==> config.mk <==
export PLATFORM = ihp-sg13g2
export DESIGN_NAME = regfile_write_arbiter
export DESIGN_NICKNAME = d
export VERILOG_FILES = /design/src/rtl/regfile_write_arbiter.sv
export SDC_FILE = /design/constraint.sdc
export NUM_CORES = 1
export LEC_CHECK = 0
export ABC_AREA = 1
export BUFFER_PORTS_ARGS = -buffer_cell sg13g2_buf_4
export CAP_MARGIN = 25
export CORE_MARGIN = 17
export CORE_UTILIZATION = 40
export CTS_CLUSTER_DIAMETER = 40
export DETAILED_ROUTE_END_ITERATION = 10
export PLACE_DENSITY = 0.68
export SLEW_MARGIN = 25
export SYNTH_ARGS = -nofsm -noshare
export SYNTH_HDL_FRONTEND = slang
export SYNTH_SLANG_ARGS = --single-unit
==> constraint.sdc <==
create_clock -name clk -period 1.1 [get_ports clk]
set_input_delay 0.275 -clock clk [delete_from_list [all_inputs] [get_ports clk]]
set_output_delay 0.275 -clock clk [all_outputs]
set_load 0.02 [all_outputs]
==> src/rtl/regfile_write_arbiter.sv <==
// Register-file write arbiter.
// After reset, the block clears every register by writing zero to each
// address in turn. It then arbitrates writes from two requesters, A and B,
// and alternates between them when both request in the same cycle. The
// outputs to the register file are registered. Ready is combinational.
module regfile_write_arbiter #(
   parameter int DATA_W = 8,
   parameter int ADDR_W = 2
) (
   input  logic              clk,
   input  logic              reset_n,
   input  logic              a_valid,
   input  logic [ADDR_W-1:0] a_addr,
   input  logic [DATA_W-1:0] a_data,
   output logic              a_ready,
   input  logic              b_valid,
   input  logic [ADDR_W-1:0] b_addr,
   input  logic [DATA_W-1:0] b_data,
   output logic              b_ready,
   output logic              wr_en,
   output logic [ADDR_W-1:0] wr_addr,
   output logic [DATA_W-1:0] wr_data,
   output logic              init_done,
   output logic              last_grant
);

   typedef enum logic [0:0] {
      ST_INIT = 1'b0,
      ST_RUN  = 1'b1
   } state_t;

   localparam logic [ADDR_W-1:0] LAST_ADDR = {ADDR_W{1'b1}};
   localparam logic [ADDR_W-1:0] ONE_ADDR  = ADDR_W'(1'b1);
   localparam logic [ADDR_W-1:0] ZERO_ADDR = {ADDR_W{1'b0}};
   localparam logic [DATA_W-1:0] ZERO_DATA = {DATA_W{1'b0}};

   state_t            state_r, state_s;
   logic [ADDR_W-1:0] init_cnt_r, init_cnt_s;
   logic              wr_en_r, wr_en_s;
   logic [ADDR_W-1:0] wr_addr_r, wr_addr_s;
   logic [DATA_W-1:0] wr_data_r, wr_data_s;
   logic              init_done_r, init_done_s;
   logic              last_grant_r, last_grant_s;
   logic              a_ready_s, b_ready_s;

   // Arbitration: during the clear sweep nobody is ready. When both requesters
   // are valid, the grant goes to the requester that was not served last.
   always_comb begin
      a_ready_s = 1'b0;
      b_ready_s = 1'b0;
      case (state_r)
         ST_RUN: begin
            if (a_valid && b_valid) begin
               a_ready_s = last_grant_r;
               b_ready_s = ~last_grant_r;
            end else begin
               a_ready_s = a_valid;
               b_ready_s = b_valid;
            end
         end
         ST_INIT: begin
            a_ready_s = 1'b0;
            b_ready_s = 1'b0;
         end
         default: begin
            a_ready_s = 1'b0;
            b_ready_s = 1'b0;
         end
      endcase
   end

   // Next-state and next-output logic: clear sweep in INIT, forward accepted writes in RUN
   always_comb begin
      state_s      = state_r;
      init_cnt_s   = init_cnt_r;
      wr_en_s      = 1'b0;
      wr_addr_s    = wr_addr_r;
      wr_data_s    = wr_data_r;
      init_done_s  = init_done_r;
      last_grant_s = last_grant_r;
      case (state_r)
         ST_INIT: begin
            wr_en_s    = 1'b1;
            wr_addr_s  = init_cnt_r;
            wr_data_s  = ZERO_DATA;
            init_cnt_s = init_cnt_r + ONE_ADDR;
            if (init_cnt_r == LAST_ADDR) begin
               state_s     = ST_RUN;
               init_done_s = 1'b1;
            end else begin
               state_s     = ST_INIT;
            end
         end
         ST_RUN: begin
            if (a_valid && a_ready_s) begin
               wr_en_s      = 1'b1;
               wr_addr_s    = a_addr;
               wr_data_s    = a_data;
               last_grant_s = 1'b0;
            end else if (b_valid && b_ready_s) begin
               wr_en_s      = 1'b1;
               wr_addr_s    = b_addr;
               wr_data_s    = b_data;
               last_grant_s = 1'b1;
            end else begin
               wr_en_s      = 1'b0;
            end
         end
         default: begin
            state_s     = ST_INIT;
            init_cnt_s  = ZERO_ADDR;
            init_done_s = 1'b0;
         end
      endcase
   end

   // State and output registers. Asserting reset aborts all activity and
   // restarts the sweep from address 0.
   always_ff @(posedge clk or negedge reset_n) begin
      if (!reset_n) begin
         state_r      <= ST_INIT;
         init_cnt_r   <= ZERO_ADDR;
         wr_en_r      <= 1'b0;
         wr_addr_r    <= ZERO_ADDR;
         wr_data_r    <= ZERO_DATA;
         init_done_r  <= 1'b0;
         last_grant_r <= 1'b1;
      end else begin
         state_r      <= state_s;
         init_cnt_r   <= init_cnt_s;
         wr_en_r      <= wr_en_s;
         wr_addr_r    <= wr_addr_s;
         wr_data_r    <= wr_data_s;
         init_done_r  <= init_done_s;
         last_grant_r <= last_grant_s;
      end
   end

   assign a_ready    = a_ready_s;
   assign b_ready    = b_ready_s;
   assign wr_en      = wr_en_r;
   assign wr_addr    = wr_addr_r;
   assign wr_data    = wr_data_r;
   assign init_done  = init_done_r;
   assign last_grant = last_grant_r;

endmodule

Word-level counts from Yosys, hierarchy flattened. Index checks and enable logic that the tools add are counted.

Bits in registers: 16. Input bits: 24. Output and inout port bits: 15. Word-level logic and storage cells: 35.

Add/sub/neg operators: 1. Equality and inequality tests: 2. Multiplexer cells: 17. Bitwise logic cells: 2. Reductions and logical operators: 6.

Operators by type and width (number): 2-to-1 mux 8 bit (2); one-hot mux 8 bit (2 select lines) (1); 2-to-1 mux 1 bit (8); one-hot mux 1 bit (2 select lines) (3); 2-to-1 mux 2 bit (2); one-hot mux 2 bit (2 select lines) (1); AND reduction 2 bit (2); logical AND 1 bit (3); != test 3 x 1 -> 1 bit, second input constant (1); adder 2 x 1 -> 2 bit, second input constant (1); == test 2 bit, second input constant (1); NOT 1 bit (2); nonzero test 2 bit (1).

Longest topological paths before layout. Gate-level depths: netlist (run 1).

Depth after elaboration: 7. Mapped depth: 8. Mapped depth without buffers: 8.

Worst setup path after synthesis (run 1). No wires, ideal clock.

Path kind: input -> register. Start point: input port b_valid. End point: register wr_addr_r[0], in the netlist wr_addr[0]. Setup time: 118 ps. Arrival: 794 ps. Required time: 982 ps. Path slack: 189 ps. Stages on the path: 6. Buffers on the path: 1. Path through: nand2_2 a21oi_2 nand2_2 buf_8 nand2_2 nand2_2.

Word-level cells in the longest chain between the ends: 6. Elaborated cells between the ends (all ways): 10. Classes of those cells: eq/ne (1); mux (6); reduce/logical (3).

Ends and longest elaborated chain: from (decl) (line 16) `input logic b_valid,`; logical AND 1 bit (line 53) `if (a_valid && b_valid) begin`; 2-to-1 mux 1 bit (line 53); one-hot mux 1 bit (2 select lines) (line 51) `case (state_r)`; logical AND 1 bit (line 95) `if (a_valid && a_ready_s) begin`; 2-to-1 mux 2 bit (line 95); one-hot mux 2 bit (2 select lines) (line 81) `case (state_r)`; to (signal assigned) (line 132) `wr_addr_r <= wr_addr_s;`; to (decl) (line 40) `logic [ADDR_W-1:0] wr_addr_r, wr_addr_s;`.

Several ways; a longest one is shown, not always the timed one. A chain may end at the register's enable or synchronous reset.

Final worst setup path (run 1).
Start point: register state_r. End point: output port a_ready.

Word-level cells in the longest chain between the ends: 2.

Ends and longest elaborated chain: from (decl) (line 37) `state_t state_r, state_s;`; from (signal assigned) (line 129) `state_r <= state_s;`; NOT 1 bit (no line); one-hot mux 1 bit (2 select lines) (*) (line 51); to (decl) (line 15) `output logic a_ready,`.

Every way passes the cells marked *; elsewhere a longest branch is shown, timed or not.

==> key figures, run 1 <==
Outcome
  • Status: finished clean

Clock network
  • Clk root buf: buf_2
  • TritonCTS Buffers: 5
  • H-tree levels: 2
  • Worst-skew pair later-pin latency: 0.18 ns
  • Clock transition at path regs: 0.05 ns
  • # clock sinks: 16
  • Clk buf depth: 2
  • Postcts setup bufs: 0
  • TritonCTS clock tree: built

GRT
  • Largest net degree at the start of global routing: 9
  • GR peak layer: Metal2
  • Vias in the first global route: 843
  • Overflow after GRT: 0
  • Global Route Metal2 Usage: 13.7%
  • GR Util Metal3: 8.20%
  • GR Util Metal4: 0%
  • Antenna violations before repair: 0
  • Total track usage: 5.30%
  • First-pass GRT wire length: 5.23 mm

Floorplanning
  • Die H: 96.5 µm
  • Core Area: 3740 µm²
  • Die ar.: 9300 µm²
  • Taps Inserted: 0
  • Row count: 16
  • Chip width: 96.5 µm
  • Initial core utilization: 41.7%
  • IO Count: 39

STA
  • Least-Margin Pin Slew: 0.202 ns
  • Final period util: 92.1%
  • Crit path time final: 1.01 ns
  • Relative slew slack: 92.0%
  • Fin. Hold Viols: 0
  • Clock skew: 0.00203 ns
  • RSZ-0062 raised after global routing: false
  • Setup-failing EPs final: 0
  • Max-fanout violation count: 0
  • Final Max Tran Viols: 0
  • Setup TNS: 0 ns
  • Peak Freq: 987 MHz

Route
  • First-pass DRT Iterations: 4
  • Final antenna-violating net count: 0
  • Metal3 WL: 1.36 mm
  • Final WL: 3.17 mm
  • DRT iter0 DRCs: 16
  • Vias: 753
  • WL Metal2: 1.81 mm
  • Wire per inst: 20.2 µm
  • Vias per cell: 4.80
  • DRC errors left: 0
  • Metal4 wire length: 8 µm

Power and ir drop
  • Design Power: 0.00138 W
  • Peak supply drop: 9.52 mV
  • Leakage Power: 113 nW
  • PD cells: 623 nW/µm²

Synth
  • Biggest area consumer among synthesized cells: dfrbpq_1
  • Seq/Total Area, Yosys: 50.2%
  • Synth Instances: 106
  • Top_reg_cell synth: dfrbpq_1
  • Most common library cells after synthesis: nand2_1 (43), nand2_2 (20), dfrbpq_1 (16)
  • Seq cells post-synth: 16
  • Top post-synthesis cells by area: dfrbpq_1 (50%), nand2_1 (20%), nand2_2 (14%)
  • Top-count cell post-synth: nand2_1
  • Yosys warnings: 1
  • Top cell type's share of synthesized area: 50.2%
  • Synth cell types: 18
  • Synth Cell Area: 1560 µm²
  • Post-Syn Nets: 130
  • Mean area per synthesized cell: 14.7 µm²

Cells and area
  • Fin nets: 183
  • Share of post-route cells with drive strength above 1: 45.9%
  • Final Non-Filler Cells: 157
  • Final Cell Area: 2210 µm²
  • Diode count: 0
  • Area growth from synthesis to layout: 41.9%

Setup path
  • Crit. End Element: primary output
  • Worst EP required: 0.82 ns
  • Element type at the critical path start: register
  • CP Max Fanout: 8
  • WP data arrival: 0.74 ns
  • Critical path class: reg -> out

Place
  • Placed Instances: 152
  • IO buf count: 38
  • Placer congestion estimate: 0.513
  • Placed Area: 2160 µm²
  • Placed wire-length estimate: 2.66 mm

Worst hold path
  • Worst hold path type: in -> async

Run
  • # Max-Cap Violations: 0
[final cells by class]
class	instances	area [µm²]
Clock buffer	5	45.4
Fill cell	209	1530
Inverter	12	90.7
Multi-Input combinational cell	77	671
Sequential cell	16	786
Timing Repair Buffer	47	621
[critical path: stages (launching register included)]
cell	delay, ns
dfrbpq_2	0.21
nand2_1	0.08
inv_2	0.05
nand2_2	0.06
inv_4	0.05
buf_4	0.11
[per-stage QoR]
step                setup WS [ns]  hold slack (ns)  utilization, %
floorplan                   0.189            0.271               -
global placement           0.0509            0.285            57.6
detailed placement         0.0418            0.289            57.6
CTS                       0.00853            0.268            58.9
global route              0.00321            0.247            59.1
finish                     0.0870            0.274            59.1
[sequential cells by signal, summed over array words and instances (netlist names)]
register / cells
init_cnt_r: 2
init_done: 1
last_grant: 1
state_r: 1
wr_addr: 2
wr_data: 8
wr_en: 1
[logic make-up after synthesis]
kind of cell	share of synthesized area [%]
buf+inv	6.98
xor+xnor	0.930
simple gates	38.4
compound gates	3.49
flops	50.2
[worst paths after layout]
kind                          startpoint             to  slack [ns]  depth (start not counted)
max                              state_r        a_ready        0.09                          5
max in group asynchronous        reset_n     wr_addr[1]        0.56                          2
min reg2reg                init_cnt_r[0]  init_cnt_r[0]        0.30                          1
min in group clk           init_cnt_r[0]  init_cnt_r[0]        0.30                          1
min                              reset_n     wr_data[3]        0.27                          1
max reg2reg                      state_r     wr_data[5]        0.14                          7
[cells in the final DEF, fill, tap and decap left out]
master,synthesis,final
a21oi_1,1,1
nand2_2,20,21
inv_4,1,2
dfrbpq_1,16,15
inv_2,1,1
nor2_1,2,2
o21ai_1,2,2
nand2_1,43,42
buf_4,0,38
dfrbpq_2,0,1
buf_1,0,7
nand3_1,3,3
buf_2,0,7
xnor2_1,1,1
inv_8,1,1
a21oi_2,1,1
or2_1,1,1
inv_1,9,8
nor3_1,1,1
a21o_1,1,1
nor2b_1,1,1
[where the power goes]
part / switching, W / internal, W
sequential: 0.0000217 / 0.000845
clock: 0.000124 / 0.0000898
combinational: 0.000148 / 0.000150
total: 0.000294 / 0.00108
[metal layers]
| metal | part of all wire (%) | up-vias |
|---|---|---|
| Metal2 | 57 | 318 |
| Metal4 | 0.25 | 0 |
| Metal3 | 43 | 2 |
| Metal1 | - | 433 |
| Metal5 | 0 | - |
[timing repair]
action	4_1_cts	5_1_grt
resized for setup	1	3
pin swaps	0	0
endpoints found under the setup margin	1	1
hold buffers	0	0
(Power assumes the default switching activity.)
==> inputs of run 2 (changes only) <==
clock period = 1.25 ns   (was 1.1 ns; I/O delays follow)
==> key figures, run 2 (same netlist as run 1, synthesis figures left out) <==
Outcome
  • Status: finished clean

GRT
  • Largest net degree at the start of global routing: 9 (unchanged)
  • Antenna violations before repair: 0 (unchanged)
  • Vias in the first global route: 816 (-3.2%)
  • Total track usage: 5.48% (+0.18 points)
  • First-pass GRT wire length: 5.32 mm (+1.8%)
  • Overflow after GRT: 0 (unchanged)

Floorplanning
  • IO Count: 39 (unchanged)
  • Initial core utilization: 41.7% (unchanged)
  • Die ar.: 9300 µm² (unchanged)
  • Die H: 96.5 µm (unchanged)
  • Core Area: 3740 µm² (unchanged)
  • Chip width: 96.5 µm (unchanged)
  • Taps Inserted: 0 (unchanged)
  • Row count: 16 (unchanged)

Route
  • First-pass DRT Iterations: 4 (unchanged)
  • Final antenna-violating net count: 0 (unchanged)
  • WL Metal2: 1.94 mm (+7.4%)
  • Final WL: 3.31 mm (+4.4%)
  • Wire per inst: 21.2 µm (+5.1%)
  • Vias: 779 (+3.5%)
  • Metal4 wire length: 16 µm (+100%)
  • DRC errors left: 0 (unchanged)
  • Metal3 WL: 1.36 mm (about the same)
  • Vias per cell: 4.99 (+4.1%)
  • DRT iter0 DRCs: 55 (+39)

STA
  • Relative slew slack: 91.3% (-0.66 points)
  • Least-Margin Pin Slew: 0.218 ns (+0.0166 ns)
  • Final Max Tran Viols: 0 (unchanged)
  • Max-fanout violation count: 0 (unchanged)
  • Peak Freq: 867 MHz
  • RSZ-0062 raised after global routing: false
  • Final period util: 92.2%
  • Final hold slack: 0.304 ns (+0.0298 ns)
  • Setup-failing EPs final: 0 (unchanged)
  • Clock skew: 0.00625 ns (+0.00422 ns)
  • Fin. Hold Viols: 0 (unchanged)
  • Crit path time final: 1.15 ns
  • Setup TNS: 0 ns (unchanged)

Clock network
  • # clock sinks: 16 (unchanged)
  • Clock transition at path regs: 0.05 ns (about the same)
  • TritonCTS Buffers: 5 (unchanged)
  • Postcts setup bufs: 0 (unchanged)
  • Clk root buf: buf_2
  • Worst-skew pair later-pin latency: 0.19 ns (about the same)
  • H-tree levels: 2 (unchanged)
  • Clk buf depth: 2 (unchanged)
  • TritonCTS clock tree: built

Cells and area
  • Most common cell after layout, fill and taps aside: nand2_1
  • Share of post-route cells with drive strength above 1: 44.2% (-1.6 points)
  • Commonest cells after routing, fill and taps aside: nand2_1 (42), buf_4 (38), nand2_2 (21)
  • Area growth from synthesis to layout: 40.8%
  • Fin nets: 182 (-0.55%)
  • Diode count: 0 (unchanged)
  • Fill cells: 207 (-0.96%)
  • Max reg flops: 8 (unchanged)

Setup path
  • WP data arrival: 0.84 ns (+0.10 ns)
  • CP Max Fanout: 6 (-2)
  • Flop2flop setup slack: 0.28 ns (+0.14 ns)
  • Reg2Reg Depth: 9 (+2)
  • Critical R2R Launch: state_r
  • Crit. End Element: primary output
  • Critical R2R Capture: wr_data[6]
  • Element type at the critical path start: register
  • Worst EP required: 0.94 ns (+0.12 ns)
  • Critical path class: reg -> out

Worst hold path
  • Hold Path Depth: 1
  • Worst hold path type: reg -> reg
  • Min-delay src: init_cnt_r[0]
  • Hold Path Sink: init_cnt_r[0]

Power and ir drop
  • Clk pwr share: 15.9% (+0.4 points)
  • Leakage Power: 113 nW (about the same)
  • Reg power frac: 62.7% (-0.2 points)
  • NetSw: 0.000262 W (-11%)
  • Logic pwr share: 21.4% (-0.2 points)
  • PD cells: 553 nW/µm² (-11%)
  • Internal cell power: 0.000953 W (-12%)
  • Sw frac: 21.5% (+0.24 points)
  • Peak supply drop: 4.65 mV (-51%)

Place
  • Placed wire-length estimate: 2.81 mm (+5.7%)
  • IO buf count: 38 (unchanged)
  • Placer congestion estimate: 0.507 (-1.2%)

Run
  • # Max-Cap Violations: 0 (unchanged)
-- run 2: what timing repair did --
| item | CTS | global route |
|---|---|---|
| resized for setup | 0 | 2 |
| endpoints found under the setup margin | 0 | 1 |
| hold buffers | 0 | 0 |
-- run 2: power groups by stage --
stage | logic, W | registers, W | clock network [W]
6_report | 0.000260 | 0.000762 | 0.000193
5_1_grt | 0.000283 | 0.000766 | 0.000221
4_1_cts | 0.000265 | 0.000762 | 0.000197
3_5_place_dp | 0.000263 | 0.000771 | 0
3_3_place_gp | 0.000260 | 0.000770 | 0
2_1_floorplan | 0.0000963 | 0.000798 | 0
-- run 2: routing by layer --
layer	track usage [%]	part of all wire [%]	vias to the layer above
Metal1	-	-	433
Metal2	15.2	58	336
Metal3	7.73	41	10
Metal4	0	0.48	0
Metal5	0	0	-
-- run 2: worst max-delay path by stage --
stage	to	startpoint	slack, ns
finish	a_ready	state_r	0.1
global placement	a_ready	a_valid	0.14
CTS	a_ready	state_r	0.0008
detailed placement	wr_data[6]	a_valid	0.10
global route	a_ready	state_r	0.01
floorplan	wr_addr[0]	b_valid	0.30
-- run 2: stage by stage --
step	power [W]	area [µm²]	setup WS (ns)	std cells	util (%)
4_1_cts	0.00122	2190	0.000752	156	58.5
6_report	0.00121	2200	0.0970	156	58.7
2_1_floorplan	0.000894	1560	0.301	106	-
5_1_grt	0.00127	2200	0.0101	156	58.7
3_5_place_dp	0.00103	2150	0.104	151	57.3
3_3_place_gp	0.00103	2150	0.138	151	57.3
-- run 2: cell type report --
| type | count | area (µm²) | area share, % |
|---|---|---|---|
| multi-input combinational | 77 | 671 | 30.6 |
| timing repair buffer | 46 | 610 | 27.7 |
| sequential | 16 | 786 | 35.8 |
| inverter | 12 | 85.3 | 3.88 |
| clock buffer | 5 | 45.4 | 2.06 |
-- run 2: critical path: stages (launching register included) --
cell and delay [ns]:
dfrbpq_2 0.24, nand2_1 0.08, inv_1 0.07, nand2_2 0.07, inv_2 0.08, buf_4 0.12
==> inputs of run 3 (changes only) <==
RECOVER_POWER = 100   (was unset)
==> key figures, run 3 (same netlist as run 1, synthesis figures left out) <==
Cells and area
  • Fill cells: 226 (+9.2%)
  • Most common cell after layout, fill and taps aside: nand2_1
  • Area growth from synthesis to layout: 31.5%
  • Commonest cells after routing, fill and taps aside: nand2_1 (47), buf_4 (23), buf_1 (23)
  • Final Non-Filler Cells: 156 (unchanged)
  • Register Area: 786 µm² (unchanged)
  • Share of post-route cells with drive strength above 1: 30.1% (-14 points)
  • Max reg flops: 8 (unchanged)
  • Fin nets: 182 (unchanged)
  • Multi-input combinational cell area: 648 µm² (-3.5%)
  • Diode count: 0 (unchanged)

STA
  • Final Max Tran Viols: 0 (unchanged)
  • Peak Freq: 877 MHz (+1.1%)
  • Relative slew slack: 91.2% (about the same)
  • Setup TNS: 0 ns (unchanged)
  • Final period util: 91.2% (-1.0 points)
  • Clock skew: 0.00694 ns (+0.000689 ns)
  • Least-Margin Pin Slew: 0.219 ns (+0.00124 ns)
  • Crit path time final: 1.14 ns (-0.0128 ns)
  • Setup-failing EPs final: 0 (unchanged)
  • Fin. Hold Viols: 0 (unchanged)
  • Max-fanout violation count: 0 (unchanged)
  • RSZ-0062 raised after global routing: false

Route
  • First-pass DRT Iterations: 4 (unchanged)
  • Final antenna-violating net count: 0 (unchanged)
  • Metal3 WL: 1.38 mm (+1.4%)
  • Final WL: 3.34 mm (+0.88%)
  • Metal4 wire length: 18 µm (+13%)
  • Vias: 778 (-0.13%)
  • DRC errors left: 0 (unchanged)
  • Wire per inst: 21.4 µm (+0.88%)
  • DRT iter0 DRCs: 63 (+15%)
  • WL Metal2: 1.95 mm (+0.41%)
  • Vias per cell: 4.99 (-0.13%)

GRT
  • Overflow after GRT: 0 (unchanged)
  • Vias in the first global route: 816 (unchanged)
  • Antenna violations before repair: 0 (unchanged)
  • Total track usage: 5.48% (unchanged)
  • First-pass GRT wire length: 5.32 mm (unchanged)
  • Largest net degree at the start of global routing: 9 (unchanged)

Floorplanning
  • Chip width: 96.5 µm (unchanged)
  • Row count: 16 (unchanged)
  • Die ar.: 9300 µm² (unchanged)
  • Core Area: 3740 µm² (unchanged)
  • IO Count: 39 (unchanged)
  • Taps Inserted: 0 (unchanged)
  • Die H: 96.5 µm (unchanged)
  • Initial core utilization: 41.7% (unchanged)

Power and ir drop
  • Leakage Power: 116 nW (+2.6%)
  • Peak supply drop: 4.62 mV (-0.74%)
  • PD cells: 570 nW/µm² (+3.1%)

Setup path
  • Crit. End Element: primary output
  • Worst EP required: 0.94 ns (about the same)
  • WP data arrival: 0.83 ns (about the same)
  • CP Max Fanout: 6 (unchanged)
  • Element type at the critical path start: register
  • Critical path class: reg -> out

Place
  • Placed Instances: 151 (unchanged)
  • IO buf count: 38 (unchanged)
  • Placer congestion estimate: 0.507 (unchanged)
  • Placed wire-length estimate: 2.81 mm (unchanged)

Clock network
  • Clock transition at path regs: 0.05 ns (about the same)
  • Clk buf depth: 2 (unchanged)
  • Postcts setup bufs: 0 (unchanged)
  • CTS resizes: 0 (unchanged)
  • TritonCTS Buffers: 5 (unchanged)
  • H-tree levels: 2 (unchanged)
  • TritonCTS clock tree: built
  • # clock sinks: 16 (unchanged)
  • Clk root buf: buf_2
  • Hold_buf cts: 0 (unchanged)
  • Worst-skew pair later-pin latency: 0.19 ns (about the same)

Run
  • # Max-Cap Violations: 0 (unchanged)

Outcome
  • Status: finished clean

Worst hold path
  • Worst hold path type: reg -> reg
==> run 3: cell types whose count changed in the layout (fill, tap and decap cells not counted), moves of 5 or more <==
cell / before / now
nand2_2: 21 / 16
buf_4: 38 / 23
nand2_1: 42 / 47
buf_1: 8 / 23
==> run 3: path summary, 6_finish.rpt <==
kind,start,endpoint,slack [ns],depth (start not counted)
setup / recovery,state_r,a_ready,0.11,5
hold / removal,wr_data[5],wr_data[5],0.30,2
setup reg to reg,last_grant,wr_data[2],0.16,7
hold reg to reg,wr_data[5],wr_data[5],0.30,2
max in group asynchronous,reset_n,wr_data[5],0.64,2
min in group asynchronous,reset_n,wr_data[4],0.33,1
==> run 3: cell type report <==
class / instances / area share (%)
multi-input cells: 77 / 31.6
repair buffers: 46 / 24.4
flip-flops and latches: 16 / 38.3
clock buffers: 5 / 2.21
inverters: 12 / 3.54
==> run 3: power by group <==
| group | switching, W | internal [W] |
|---|---|---|
| Sequential | 0.0000156 | 0.000743 |
| Clock | 0.000114 | 0.0000791 |
| Combinational | 0.000126 | 0.0000922 |
==> run 3: per-layer routing <==
layer / part of all wire, % / track usage (%)
Metal2: 58 / 15.2
Metal3: 41 / 7.73
Metal4: 0.54 / 0
Metal5: 0 / 0
==> run 3: through the flow <==
stage	area, µm²	util (%)	power (W)	hold slack (ns)	setup slack (ns)
after floorplan	1560	-	0.000894	0.271	0.301
after global placement	2150	57.3	0.00103	0.283	0.138
after detailed placement	2150	57.3	0.00103	0.288	0.104
after CTS	2190	58.5	0.00122	0.304	0.000752
after global routing	2050	54.8	0.00122	0.318	0.00911
final	2050	54.8	0.00117	0.302	0.110
==> run 3: worst max-delay path, stage by stage, from the launching register on <==
cell and delay, ns:
dfrbpq_2 0.21, nand2_1 0.07, inv_1 0.05, nand2_1 0.10, inv_2 0.09, buf_4 0.12
